===== src/rtl/mips_fetch_stage_pkg.sv =====
// Shared types and constants for the MIPS instruction-fetch stage:
// fetch-control state encoding, IF/ID register layout and bubble value.
`timescale 1ns/1ps
package mips_fetch_stage_pkg;

    typedef enum logic [1:0] {
        ST_RUN   = 2'b00,
        ST_DRAIN = 2'b01,
        ST_DONE  = 2'b10
    } fetch_state_e;

    localparam logic [31:0] DEFAULT_HALT_INS = 32'hFFFF_FFFF;

    // sll $0,$0,0 -- the canonical MIPS nop doubles as the pipeline bubble.
    localparam logic [31:0] BUBBLE_INS = 32'h0000_0000;

    typedef struct packed {
        logic [31:0] ins;
        logic [31:0] pc4;
        logic        valid;
    } ifid_t;

    localparam ifid_t IFID_BUBBLE = '{ins: BUBBLE_INS, pc4: 32'h0000_0000, valid: 1'b0};

    function automatic ifid_t ifid_fetch(input logic [31:0] ins, input logic [31:0] pc4);
        ifid_t r;
        r.ins   = ins;
        r.pc4   = pc4;
        r.valid = 1'b1;
        return r;
    endfunction

endpackage


===== src/rtl/mips_pc_reg.sv =====
// Program counter: async active-low clear to RESET_PC, with load (redirect),
// hold, and default sequential increment by one word (wraps modulo 2^32).
`timescale 1ns/1ps
module mips_pc_reg #(
    parameter logic [31:0] RESET_PC = 32'h0000_0000
) (
    input  logic        clk,
    input  logic        rst_n,
    input  logic        load_i,
    input  logic        hold_i,
    input  logic [31:0] load_pc_i,
    output logic [31:0] pc_o,
    output logic [31:0] pc_plus4_o
);

    logic [31:0] pc_q;
    logic [31:0] pc_d;

    assign pc_plus4_o = pc_q + 32'd4;
    assign pc_o       = pc_q;

    always_comb begin
        pc_d = pc_plus4_o;
        if (load_i) begin
            pc_d = load_pc_i;
        end else if (hold_i) begin
            pc_d = pc_q;
        end
    end

    // NOTE: state registers use non-blocking assignments so every flop samples
    // pre-edge values regardless of process evaluation order.
    always_ff @(posedge clk or negedge rst_n) begin
        if (!rst_n) begin
            pc_q <= RESET_PC;
        end else begin
            pc_q <= pc_d;
        end
    end

endmodule


===== src/rtl/mips_fetch_stage.sv =====
// MIPS IF stage: PC sequencing, IF/ID pipeline register and the halt/drain
// controller that raises a sticky fin once older instructions have retired.
`timescale 1ns/1ps
module mips_fetch_stage
    import mips_fetch_stage_pkg::*;
#(
    parameter logic [31:0] RESET_PC = 32'h0000_0000,
    parameter logic [31:0] HALT_INS = DEFAULT_HALT_INS,
    parameter int unsigned DRAIN    = 4
) (
    input  logic        clk,
    input  logic        pcclr,
    output logic [31:0] imem_addr,
    input  logic [31:0] imem_data,
    input  logic        stall,
    input  logic        flush,
    input  logic        br_taken,
    input  logic [31:0] br_target,
    output logic [31:0] ifid_ins,
    output logic [31:0] ifid_pc4,
    output logic        ifid_valid,
    output logic        fin
);

    localparam int CNT_W = (DRAIN > 1) ? $clog2(DRAIN) : 1;
    localparam logic [CNT_W-1:0] CNT_LOAD = CNT_W'(DRAIN - 1);

    fetch_state_e     state_q, state_d;
    logic [CNT_W-1:0] cnt_q, cnt_d;
    ifid_t            ifid_q, ifid_d;
    logic             fin_q, fin_d;

    logic        pc_load;
    logic        pc_hold;
    logic [31:0] pc;
    logic [31:0] pc_plus4;
    logic        halt_go;

    mips_pc_reg #(
        .RESET_PC (RESET_PC)
    ) u_pc_reg (
        .clk        (clk),
        .rst_n      (pcclr),
        .load_i     (pc_load),
        .hold_i     (pc_hold),
        .load_pc_i  (br_target),
        .pc_o       (pc),
        .pc_plus4_o (pc_plus4)
    );

    // Halt only counts once it actually leaves IF/ID into ID on a clean cycle.
    assign halt_go = ifid_q.valid && (ifid_q.ins == HALT_INS)
                     && !stall && !flush && !br_taken;

    // NOTE: every signal written here gets a default first so no path leaves
    // it unassigned, which would otherwise infer a latch.
    always_comb begin
        state_d = state_q;
        cnt_d   = cnt_q;
        ifid_d  = ifid_q;
        fin_d   = fin_q;
        pc_load = 1'b0;
        pc_hold = 1'b0;

        unique case (state_q)
            ST_RUN: begin
                if (br_taken) begin
                    pc_load = 1'b1;
                    ifid_d  = IFID_BUBBLE;
                end else if (halt_go) begin
                    // The word fetched behind the halt is never issued.
                    pc_hold = 1'b1;
                    ifid_d  = IFID_BUBBLE;
                    state_d = ST_DRAIN;
                    cnt_d   = CNT_LOAD;
                end else begin
                    pc_hold = stall;
                    if (flush) begin
                        ifid_d = IFID_BUBBLE;
                    end else if (!stall) begin
                        ifid_d = ifid_fetch(imem_data, pc_plus4);
                    end
                end
            end

            ST_DRAIN: begin
                ifid_d = IFID_BUBBLE;
                if (br_taken) begin
                    // Halt sat on a mispredicted path: resume at the target.
                    pc_load = 1'b1;
                    state_d = ST_RUN;
                    cnt_d   = '0;
                end else begin
                    pc_hold = 1'b1;
                    if (cnt_q == '0) begin
                        state_d = ST_DONE;
                        fin_d   = 1'b1;
                    end else begin
                        cnt_d = cnt_q - 1'b1;
                    end
                end
            end

            ST_DONE: begin
                pc_hold = 1'b1;
            end

            default: begin
                pc_hold = 1'b1;
                state_d = ST_RUN;
            end
        endcase
    end

    always_ff @(posedge clk or negedge pcclr) begin
        if (!pcclr) begin
            state_q <= ST_RUN;
            cnt_q   <= '0;
            ifid_q  <= IFID_BUBBLE;
            fin_q   <= 1'b0;
        end else begin
            state_q <= state_d;
            cnt_q   <= cnt_d;
            ifid_q  <= ifid_d;
            fin_q   <= fin_d;
        end
    end

    assign imem_addr  = pc;
    assign ifid_ins   = ifid_q.ins;
    assign ifid_pc4   = ifid_q.pc4;
    assign ifid_valid = ifid_q.valid;
    assign fin        = fin_q;

endmodule


===== config.mk =====
export PLATFORM = asap7
export DESIGN_NAME = mips_fetch_stage
export DESIGN_NICKNAME = d
export VERILOG_FILES = /design/src/rtl/mips_fetch_stage_pkg.sv /design/src/rtl/mips_pc_reg.sv /design/src/rtl/mips_fetch_stage.sv
export SDC_FILE = /design/constraint.sdc
export NUM_CORES = 1
export LEC_CHECK = 0
export ABC_AREA = 1
export ABC_CLOCK_PERIOD_IN_PS = 430
export BUFFER_PORTS_ARGS = -buffer_cell BUFx4_ASAP7_75t_R
export CELL_PAD_IN_SITES_DETAIL_PLACEMENT = 1
export CELL_PAD_IN_SITES_GLOBAL_PLACEMENT = 2
export CORE_MARGIN = 3
export CORE_UTILIZATION = 39
export CORNER = BC
export DETAILED_ROUTE_END_ITERATION = 8
export PLACE_DENSITY = 0.85
export SYNTH_ARGS = -nofsm -noshare
export SYNTH_HDL_FRONTEND = slang
export SYNTH_HIERARCHICAL = 1
export SYNTH_MINIMUM_KEEP_SIZE = 0
export SYNTH_SLANG_ARGS = --single-unit

===== constraint.sdc =====
# times in ps, capacitances in fF
create_clock -name clk -period 430 [get_ports clk]
set_input_delay 21.5 -clock clk [delete_from_list [all_inputs] [get_ports clk]]
set_output_delay 21.5 -clock clk [all_outputs]
set_load 2 [all_outputs]

---- Word level (Yosys, flattened, before mapping) ----
Cells that the tools add are included.
word-level totals
  bits in registers ....................... 102
  output and inout port bits .............. 98
  logic and storage cells ................. 58
operators by class
  add/sub/neg operators ................... 2
  equal/unequal tests ..................... 9
  muxes and demuxes ....................... 23
  bitwise operators ....................... 2
  reductions and logical operators ........ 15
operator list
  kind                                                 count
  two-way mux 65 bit                                   4
  case mux 65 bit (2 select lines)                     1
  two-way mux 32 bit                                   2
  adder 32 x 3 -> 32 bit, second input constant        1
  equality test 32 bit, second input constant          1
  two-way mux 2 bit                                    8
  AND reduction 4 bit                                  2
  != test 2 bit, second input constant                 3
  != test 3 bit, second input constant                 2
  case mux 2 bit (3 select lines)                      1
  two-way mux 1 bit                                    5
  != test 5 bit, second input constant                 1
  logical AND 1 bit                                    4
  zero test 2 bit                                      2
  case mux 2 bit (2 select lines)                      1
  zero test 1 bit                                      3
  AND reduction 3 bit                                  1
  equality test 2 x 1 -> 1 bit, second input constant  1
  equality test 2 bit, second input constant           1
  inverter 1 bit                                       2
  case mux 1 bit (2 select lines)                      1
  AND reduction 2 bit                                  1
  nonzero test 2 bit                                   1
  OR reduction 2 bit                                   1
  subtractor 2 x 1 -> 2 bit, second input constant     1

---- Depth between registers and ports, before layout ----
Gate-level depths: netlist (run 1).
  depth after elaboration ................. 10
  mapped depth ............................ 12

---- Hierarchy ----
The synthesis (run 1) kept the hierarchy.
by module, submodules not included
  module            times used  cells an instance  area an instance (µm²)  sequential area each (µm²)
  mips_fetch_stage  1           556                68.832                  26.536
  mips_pc_reg       1           307                38.929                  12.131

---- Worst setup path before layout (run 1) ----
No wires, ideal clock.
  path kind ............................... flip-flop to flip-flop
  start point ............................. register ifid_q, in the netlist ifid_ins[16]
  end point ............................... register u_pc_reg.pc_q[16] (netlist: u_pc_reg/pc_o[16])
  library setup time ...................... 15.5 ps
  data arrival time ....................... 207.4 ps
  data required time ...................... 414.5 ps
  setup slack ............................. 207.1 ps
  stages on the path, launching flop included .. 11
  path buffers ............................ 1
  period minus slack after synthesis ...... 222.9 ps
  cell sequence ........................... DFFASRHQNx1 -> NOR2x1 -> NAND2x1 -> NOR2x1 -> NAND3x1 -> OAI21x1 -> OA22x2 -> NOR2x1 -> BUFx2 -> INVx2 -> OAI21x1
between the ends
  word-level cells in the longest chain between the ends .. 9
ends and longest elaborated chain
  item                             line                     RTL
  start: declaration               mips_fetch_stage.sv:30   ifid_t ifid_q, ifid_d;
  start signal: assignment         mips_fetch_stage.sv:124  ifid_q <= ifid_d;
  equality test 32 bit             mips_fetch_stage.sv:52   assign halt_go = ifid_q.valid && (ifid_q.ins == HALT_INS)
  logical AND 1 bit                mips_fetch_stage.sv:52
  logical AND 1 bit (3 in series)  mips_fetch_stage.sv:53   && !stall && !flush && !br_taken;
  two-way mux 1 bit                mips_fetch_stage.sv:70   end else if (halt_go) begin
  two-way mux 1 bit                mips_fetch_stage.sv:67   if (br_taken) begin
  case mux 1 bit (2 select lines)  mips_fetch_stage.sv:65   unique case (state_q)
  net pc_hold                      mips_fetch_stage.sv:34   logic pc_hold;
  != test 2 bit (no source line)   --
  end signal: assignment           mips_pc_reg.sv:37        pc_q <= pc_d;
  end: declaration                 mips_pc_reg.sv:16        logic [31:0] pc_q;
The timed path passes the listed nets, and every way through them passes these cells.
A chain may end at the register's enable or synchronous reset.

---- Final worst setup path (run 1) ----
  start point ............................. register state_q[1]
  end point ............................... register u_pc_reg.pc_q[18] (netlist: u_pc_reg/pc_o[18])
between the ends
  word-level cells in the longest chain between the ends .. 4
  elaborated cells on any way between the ends .. 7
  classes of those cells .................. eq/ne (2); mux (3); reduce/logical (2)
ends and longest elaborated chain
  item                                                                         line                     RTL
  start: declaration                                                           mips_fetch_stage.sv:28   fetch_state_e state_q, state_d;
  start signal: assignment                                                     mips_fetch_stage.sv:122  state_q <= state_d;
  equality test 2 x 1 -> 1 bit / zero test 2 bit (equally long branches)       mips_fetch_stage.sv:65
  OR reduction 2 bit (no source line) (*)                                      --
  two-way mux 1 bit (*)                                                        --
  net pc_load                                                                  mips_fetch_stage.sv:33   logic pc_load;
  != test 2 bit (no source line) / two-way mux 32 bit (equally long branches)  --
Mark *: on every way through the listed nets, which the timed path passes. The rest lies on a longest branch.

==> results.toml, run 1 <==
[clock_network]
cts_setup_buffers = 0
cts-resized-gates = 0
cts_buffers = 9
htree_levels = 3
cts_hold_buf = 72
cts.clk_slew.worst_paths_ps = 25
clock_path_buffers = 2
clock_sinks = 102
root_buffer = "BUFx4"
cts_tree = "done"
clkLatencyLatePin_ps = 52

[detailed_routing]
num_vias = 7841
drc_errors = 0
wl_m4_um = 318
dr.first_iter.drc_count = 92
routed_wl_mm = 2.90
highest_layer = "M5"
antenna_left = 0
avgRoutedWirePerCell_um = 2.22
via_per_inst = 5.99
wl_m2_mm = 1.11
m3_length_mm = 1.32
first_pass_iters = 4

[sta]
rsz0062_at_grt = "false"
worstMarginPinSlew_ps = 267
hold_violations = 0
relSlewSlack_pct = 16.6
final.period_utilization_pct = 71.7
fmax_mhz = 3240
finalSetupTns_ps = 0
finalMaxSlewViolations = 0
setup-violations-final = 0
fin_skew_ps = 5.07
finalCriticalPeriod_ps = 308

[yosys]
yosys-top-cells-area = "DFFASRHQNx1 36%, NAND2x1 20%, NOR3x1 11%"
syn_area_per_cell_sq_um = 0.125
ys_types = 31
syn_inst = 863
synth_common_cells = "249 x NAND2x1, 180 x INVx1, 102 x DFFASRHQNx1, 71 x NOR3x1, 70 x NOR2x1"
yosysTopAreaCell = "DFFASRHQNx1"
ys_async_sr_fraction_pct = 100
synth_most_common_cell = "NAND2x1"
yosysSeqAreaShare_pct = 35.9
synth_top_area_share_pct = 35.9
ys_ff_latch = 102
yosys_warnings = 33
synth_area_sq_um = 108
synth-main-ff-cell = "DFFASRHQNx1"

[final_layout]
antenna_cells = 0
final-seq-area_sq_um = 38.7
final_area_sq_um = 137
drive_above_1_share_pct = 27.3
nets = 1252
fillerInstances = 1973
multi_input_area_sq_um = 57.1
syn_to_final_growth_pct = 27.2

[critical_path]
timing_worst_setup_path_type = "register to register"
critPathArrivalTime_ps = 357
end_kind = "register"
crit_required_ps = 479
regToRegSetupSlack_ps = 122
start_kind = "register"
r2r-start = "state_q[1]"
cp-startpoint = "state_q[1]"
crit_fanout = 36

[pwr]
comb_power_share_pct = 36.3
p_sw_share_pct = 40.8
ir_drop_mv = 1.90
p_leak_nw = 66.7
p_int_mw = 0.464
power.density_nw_per_um2 = 5720
clockPowerShare_pct = 25.8
seqPwrFrac_pct = 37.9
p_switching_mw = 0.320

[worst_hold_path]
hp-class = "primary input to asynchronous set/reset pin"

[floorplan]
die_area_sq_um = 512
io_pins = 167
core_area_sq_um = 269
fp-row-count = 60
die_x_um = 22.6
start_util_pct = 40.1
die_y_um = 22.6

[global_route]
grt_use_total_pct = 6.78
grt.overflow.total = 0
grt_pass1_vias = 7632
grt_max_degree = 103
grt_pass1_wl_mm = 4.34

[placement]
dpl.hpwl_mm = 2.21
io_buffers = 166
place_area_sq_um = 130
gp_congestion = 0.529

[outcome]
status = "completed"

[run]
max-cap-violations = 0
==> worst max-delay path, stage by stage, from the launching register on <==
cell         delay, ps
DFFASRHQNx1         58
AND2x2              60
NOR2x1             109
AO22x1              47
AO21x2              18
==> layout by cell type, fill, tap and decap left out, types with 6 or more instances in the layout <==
cell         synthesis  final
INVx1              180    180
AO22x1              13     13
XOR2x2              18     18
AO21x1              16     16
NOR2x1              70     70
AOI22x1             14     14
NOR3x1              71     71
DFFASRHQNx1        102    102
NAND2x2              6      7
AOI21x1             10     10
TIEHIx1              2    102
OAI21x1             23     23
BUFx4                0    175
BUFx2               16     77
NOR2x2               6      6
OR2x2                7      7
AND2x2              10     10
INVx2                7      7
NAND2x1            249    248
==> final timing paths <==
| kind | to | depth (start not counted) |
|---|---|---|
| worst min register to register | fin | 1 |
| min in group clk | ifid_ins[14] | 5 |
| worst max-delay path | u_pc_reg/pc_o[18] | 4 |
| max in group asynchronous | cnt_q[1] | 2 |
| worst min-delay path | u_pc_reg/pc_o[27] | 2 |
| worst max register to register | u_pc_reg/pc_o[18] | 4 |
==> flip-flops by register name (all words and copies together) (netlist names) <==
register,cells
ifid_pc4,32
state_q,2
u_pc_reg/pc_o,32
ifid_valid,1
fin,1
cnt_q,2
ifid_ins,32
==> layout make-up <==
type | count | area share [%]
sequential | 102 | 28.2
inverter | 187 | 6.04
clock inverter | 5 | 0.532
multi-input combinational | 532 | 41.6
tap | 120 | 2.55
timing repair buffer | 249 | 17.0
clock buffer | 11 | 0.777
tie | 102 | 3.25
==> kinds of logic (layout without fill, tap and decap cells) <==
family	count (synthesis)	in the layout	share of synthesized area [%]
flip-flops	102	102	35.9
buffers and inverters	227	452	11.1
XOR/XNOR	20	20	2.99
AND/OR/NAND/NOR	429	429	40.6
other	2	102	0.0812
AO/OA/AOI/OAI	83	83	9.31
==> per-layer routing <==
layer  GRT usage [%]  vias to the layer above
M2              14.4                     4307
M6                 0                        0
M5              2.35                        0
M1                 -                     3101
M3              13.0                      325
M7                 0                        -
M4              3.40                      108
==> power by group through the flow <==
stage / Clock [mW] / Sequential (mW) / Combinational [mW]
detailed placement: 0 / 0.305 / 0.273
global placement: 0 / 0.304 / 0.272
global route: 0.215 / 0.299 / 0.301
finish: 0.202 / 0.297 / 0.285
floorplan: 0 / 0.301 / 0.182
CTS: 0.206 / 0.297 / 0.288
==> stage by stage <==
step           setup slack [ps]  hold slack, ps  power (mW)  cells  util (%)
2_1_floorplan               207            4.60       0.482    963         -
3_3_place_gp                124            37.5       0.577   1217      48.3
3_5_place_dp                123            37.7       0.578   1217      48.3
4_1_cts                     120          0.0266       0.791   1305      51.0
5_1_grt                     107           0.716       0.815   1308      51.0
6_report                    122            1.80       0.784   1308      51.0
Power figures use the tool's default switching activity.
==> inputs of run 2 (changes only) <==
--- a/config.mk
+++ b/config.mk
@@ -6,15 +6,15 @@
 export NUM_CORES = 1
 export LEC_CHECK = 0
 export ABC_AREA = 1
-export ABC_CLOCK_PERIOD_IN_PS = 430
+export ABC_CLOCK_PERIOD_IN_PS = 300
 export BUFFER_PORTS_ARGS = -buffer_cell BUFx4_ASAP7_75t_R
 export CELL_PAD_IN_SITES_DETAIL_PLACEMENT = 1
 export CELL_PAD_IN_SITES_GLOBAL_PLACEMENT = 2
 export CORE_MARGIN = 3
-export CORE_UTILIZATION = 39
+export CORE_UTILIZATION = 36
 export CORNER = BC
 export DETAILED_ROUTE_END_ITERATION = 8
-export PLACE_DENSITY = 0.85
+export PLACE_DENSITY = 0.8
 export SYNTH_ARGS = -nofsm -noshare
 export SYNTH_HDL_FRONTEND = slang
 export SYNTH_HIERARCHICAL = 1
==> constraint.sdc (replaced) <==
# times in ps, capacitances in fF
create_clock -name clk -period 300 [get_ports clk]
set_input_delay 15 -clock clk [delete_from_list [all_inputs] [get_ports clk]]
set_output_delay 15 -clock clk [all_outputs]
set_load 2 [all_outputs]
==> run 2 against run 1 <==
  * Utilization decreased by 3.6 points
  * Highest routed layer unchanged
  * Via count decreased by 0.11%
  * First-iteration DRC count increased by 80%
  * Largest power group unchanged
==> results.toml, run 2 (same netlist as run 1, synthesis figures left out) <==
[outcome]
status = "completed"

[critical_path]
critPathArrivalTime_ps = 285
r2r-start = "ifid_ins[16]"
start_kind = "register"
endpoint = "ifid_pc4[8]"
cp-startpoint = "ifid_ins[16]"
r2r-end = "ifid_pc4[8]"
r2r_cells = 9
timing_worst_setup_path_type = "register to register"
end_kind = "register"
regToRegSetupSlack_ps = 53
crit_required_ps = 338
crit_fanout = 65

[detailed_routing]
highest_layer = "M5"
avgRoutedWirePerCell_um = 2.19
num_vias = 7832
wl_m2_mm = 1.13
first_pass_iters = 4
antenna_left = 0
drc_errors = 0
wl_m4_um = 314
m3_length_mm = 1.34
dr.first_iter.drc_count = 166
routed_wl_mm = 2.91
via_per_inst = 5.88

[final_layout]
layout_common_cells = "248 x NAND2x1, 180 x INVx1, 175 x BUFx4, 102 x DFFASRHQNx1, 102 x TIEHIx1"
final_area_sq_um = 139
fillerInstances = 2050
syn_to_final_growth_pct = 28.9
nets = 1269
antenna_cells = 0
drive_above_1_share_pct = 28.3
fin_cells = 1331
layout_commonest_cell = "NAND2x1"
final_util_pct = 47.4

[placement]
dp_slack_ps = 61.7
dpl.hpwl_mm = 2.29
io_buffers = 166
gp_congestion = 0.551
place_area_sq_um = 131
dp_cells = 1228

[global_route]
grt_pass1_vias = 7769
grt_pass1_wl_mm = 4.37
grt_use_total_pct = 6.47
grt_max_degree = 66
grt.overflow.total = 0

[worst_hold_path]
hp-class = "primary input to register"

[sta]
setup_slack_ps = 52.9
fmax_mhz = 4050
setup-violations-final = 0
finalCriticalPeriod_ps = 247
relSlewSlack_pct = 50.1
finalMaxSlewViolations = 0
fin_skew_ps = 5.01
hold_violations = 0
worstMarginPinSlew_ps = 160
final.period_utilization_pct = 82.4
finalSetupTns_ps = 0
rsz0062_at_grt = "false"

[clock_network]
cts_setup_buffers = 0
clock_sinks = 102
cts_hold_buf = 84
cts-resized-gates = 0
cts_buffers = 9
cts_tree = "done"
root_buffer = "BUFx4"
htree_levels = 3
clkLatencyLatePin_ps = 52
cts.clk_slew.worst_paths_ps = 24
clock_path_buffers = 2

[pwr]
power.density_nw_per_um2 = 8240
ir_drop_mv = 3.09
p_leak_nw = 68.2

[floorplan]
die_y_um = 23.3
io_pins = 167
start_util_pct = 36.8
core_area_sq_um = 293
fp-row-count = 63
die_x_um = 23.3
die_area_sq_um = 543

[run]
max-cap-violations = 0
-- run 2: cell count changes in the layout (fill, tap and decap cells not counted) --
cell          change
BUFx8             +1
INVx4             -1
CKINVDCx6p67      -1
BUFx12            +1
BUFx6f            +1
BUFx24            +1
INVx5             -1
BUFx2            +11
BUFx3             +3
INVx3             +2
-- run 2: worst min-delay path by stage --
stage / startpoint / to / slack [ps] / cells past startpoint
after floorplan: pcclr / cnt_q[0] / -2 / 0
after global placement: br_target[27] / u_pc_reg/pc_o[27] / 35 / 3
after detailed placement: pcclr / u_pc_reg/pc_o[26] / 33 / 1
after CTS: br_target[24] / u_pc_reg/pc_o[24] / 0.07 / 5
after global routing: br_target[12] / u_pc_reg/pc_o[12] / -0.6 / 4
final: br_target[12] / u_pc_reg/pc_o[12] / 3 / 4
-- run 2: metrics by stage --
step,hold WS [ps],total power [mW]
after floorplan,-1.90,0.691
final,2.72,1.14
after global placement,34.6,0.829
after global routing,-0.560,1.19
after detailed placement,33.2,0.830
after CTS,0.0656,1.16
-- run 2: critical path, cell delays in order, from the launching register on --
cell	delay, ps
DFFASRHQNx1	47
NOR2x1	13
NAND2x1	16
NOR2x1	13
NAND3x1	19
OAI21x1	16
BUFx24	27
NOR3x1	20
NAND2x1	10
NAND2x1	9
-- run 2: metal layers --
metal	vias up	track usage, %
M3	297	12.8
M4	93	3.55
M7	-	0
M5	0	1.87
M2	4307	13.3
M6	0	0
M1	3135	-
-- run 2: report_power, final --
| part | switching [mW] | total [mW] | leakage [nW] | internal [mW] |
|---|---|---|---|---|
| clock network | 0.183 | 0.305 | 1.35 | 0.122 |
| registers | 0.0363 | 0.425 | 11.0 | 0.389 |
| logic | 0.229 | 0.415 | 55.8 | 0.186 |
| total | 0.448 | 1.14 | 68.2 | 0.697 |
-- run 2: final cells by class --
cell class	count	area (sq um)	area share, %
Multi-Input combinational cell	532	57.1	41.1
Sequential cell	102	38.7	27.8
Timing Repair Buffer	266	25.0	18.0
Inverter	187	8.28	5.96
Tie cell	102	4.46	3.21
Tap cell	126	3.67	2.65
Clock buffer	12	1.40	1.01
Clock inverter	4	0.335	0.241
==> inputs of run 3 (changes only) <==
--- a/config.mk
+++ b/config.mk
@@ -6,15 +6,15 @@
 export NUM_CORES = 1
 export LEC_CHECK = 0
 export ABC_AREA = 1
-export ABC_CLOCK_PERIOD_IN_PS = 300
+export ABC_CLOCK_PERIOD_IN_PS = 200
 export BUFFER_PORTS_ARGS = -buffer_cell BUFx4_ASAP7_75t_R
 export CELL_PAD_IN_SITES_DETAIL_PLACEMENT = 1
 export CELL_PAD_IN_SITES_GLOBAL_PLACEMENT = 2
 export CORE_MARGIN = 3
-export CORE_UTILIZATION = 36
+export CORE_UTILIZATION = 33
 export CORNER = BC
 export DETAILED_ROUTE_END_ITERATION = 8
-export PLACE_DENSITY = 0.8
+export PLACE_DENSITY = 0.77
 export SYNTH_ARGS = -nofsm -noshare
 export SYNTH_HDL_FRONTEND = slang
 export SYNTH_HIERARCHICAL = 1
==> constraint.sdc (replaced) <==
# times in ps, capacitances in fF
create_clock -name clk -period 200 [get_ports clk]
set_input_delay 10 -clock clk [delete_from_list [all_inputs] [get_ports clk]]
set_output_delay 10 -clock clk [all_outputs]
set_load 2 [all_outputs]
==> run 3 against run 2 <==
  * The flow now finishes with violations (negative setup slack)
  * Clock power increased by 69%
  * Via count increased by 11%
  * First-iteration DRC count decreased by 73%
  * Critical path depth increased by 1
  * Global-route usage increased by 0.30 points
  * Highest routed layer unchanged
==> results.toml, run 3 (same netlist as run 1, synthesis figures left out) <==
[critical_path]
start_kind = "register"
crit_required_ps = 238
timing_worst_setup_path_type = "register to register"
end_kind = "register"
critPathArrivalTime_ps = 261
cp-startpoint = "ifid_ins[12]"
r2r-start = "ifid_ins[12]"
regToRegSetupSlack_ps = -23
crit_fanout = 14

[clock_network]
cts_buffers = 9
root_buffer = "BUFx4"
cts.clk_slew.worst_paths_ps = 22
htree_levels = 3
clock_sinks = 102
cts_tree = "done"
clock_path_buffers = 2
clkLatencyLatePin_ps = 52

[sta]
fin_skew_ps = 4.96
worstMarginPinSlew_ps = 210
relSlewSlack_pct = 34.4
setup-violations-final = 95
rsz0062_at_grt = "true"
setup_slack_ps = -22.9
fmax_mhz = 4490
finalCriticalPeriod_ps = 223
finalMaxSlewViolations = 0
final.period_utilization_pct = 111
hold_violations = 0

[global_route]
grt_pass1_vias = 8774
grt_pass1_wl_mm = 4.96
grt_use_total_pct = 6.77
grt.overflow.total = 0
grt_max_degree = 47

[final_layout]
layout_commonest_cell = "NAND2x1"
antenna_cells = 0
drive_above_1_share_pct = 40.3
layout_common_cells = "216 x NAND2x1, 177 x INVx1, 175 x BUFx4, 139 x BUFx2"
fin_cells = 1518
multi_input_area_sq_um = 59.1
nets = 1451
syn_to_final_growth_pct = 48.3
final-seq-area_sq_um = 38.7
fillerInstances = 2310

[detailed_routing]
antenna_left = 0
via_per_inst = 5.74
first_pass_iters = 4
dr.first_iter.drc_count = 44
routed_wl_mm = 3.27
drc_errors = 0
num_vias = 8719
avgRoutedWirePerCell_um = 2.16

[floorplan]
io_pins = 167
die_area_sq_um = 579
fp-row-count = 66
core_area_sq_um = 321
die_x_um = 24.1
die_y_um = 24.1
start_util_pct = 33.5

[pwr]
p_leak_nw = 90.3
ir_drop_mv = 3.99
power.density_nw_per_um2 = 12100

[run]
max-cap-violations = 0

[placement]
gp_congestion = 0.550
dp_cells = 1351
dpl.hpwl_mm = 2.56
dp_slack_ps = -24.2
io_buffers = 166

[outcome]
status = "finished, violations left"
violations = "negative setup slack"

[worst_hold_path]
worstHoldStart = "imem_data[22]"
hp-class = "primary input to register"
run 3: changes by cell type in the layout (fill, tap and decap cells not counted), sizes merged:
cell,before,now
BUF,278,461
INV,191,188
NOR2,76,77
run 3: repair_timing:
action                                 CTS  global route
cloned                                   3             1
pin swaps                               39            16
setup buffers                            8             1
endpoints found under the hold margin  129             0
gates resized for setup                 49            21
setup endpoints to repair               95            95
hold buffers                           139             0
run 3: report_power, final:
group | total, mW | switching [mW] | internal, mW
logic | 0.785 | 0.399 | 0.386
registers | 0.627 | 0.0441 | 0.583
clock network | 0.516 | 0.269 | 0.247
run 3: final timing paths:
| kind | end | cells past startpoint |
|---|---|---|
| max | u_pc_reg/pc_o[16] | 10 |
| min | ifid_ins[22] | 6 |
| max reg2reg | u_pc_reg/pc_o[16] | 10 |
| min reg2reg | fin | 1 |
| max in group asynchronous | ifid_valid | 5 |
| min in group asynchronous | u_pc_reg/pc_o[27] | 5 |
run 3: per-stage QoR:
stage          total power, mW  instance area [sq um]  utilization [%]  hold WS [ps]  TNS [ps]
2_1_floorplan             1.04                    113                -         -6.90      -123
3_3_place_gp              1.34                    143             44.4          23.7     -1329
3_5_place_dp              1.34                    143             44.4          23.3     -1379
4_1_cts                   1.93                    158             49.3         0.236     -1555
5_1_grt                   2.00                    160             49.7         0.149     -2683
6_report                  1.93                    160             49.7          2.75     -1665
run 3: cell type report:
class / instances / area share, %
Inverter: 187 / 5.27
Sequential cell: 102 / 24.2
Clock buffer: 14 / 1.20
Clock inverter: 1 / 0.0639
Tap cell: 132 / 2.41
Tie cell: 102 / 2.79
Timing Repair Buffer: 447 / 27.1
Multi-Input combinational cell: 533 / 37.0
run 3: layer usage:
metal / routed length (um) / share of wire (%) / global-route usage, % / vias to the layer above
M6: 0 / 0 / 0 / 0
M1: - / - / - / 3499
M2: 1230 / 38 / 13.6 / 4780
M4: 349 / 11 / 3.57 / 94
M5: 129 / 3.9 / 1.95 / 0
M7: 0 / 0 / 0 / -
M3: 1560 / 48 / 13.8 / 346
run 3: critical path, cell delays in order, from the launching register on:
cell and delay, ps:
DFFASRHQNx1 47, NOR2x1 12, NAND2x1 14, NOR2x1 14, NAND3x1 20, OAI21x1 11
OA22x2 24, NOR2x1 13, BUFx6f 19, INVx8 11, OAI21x1 12
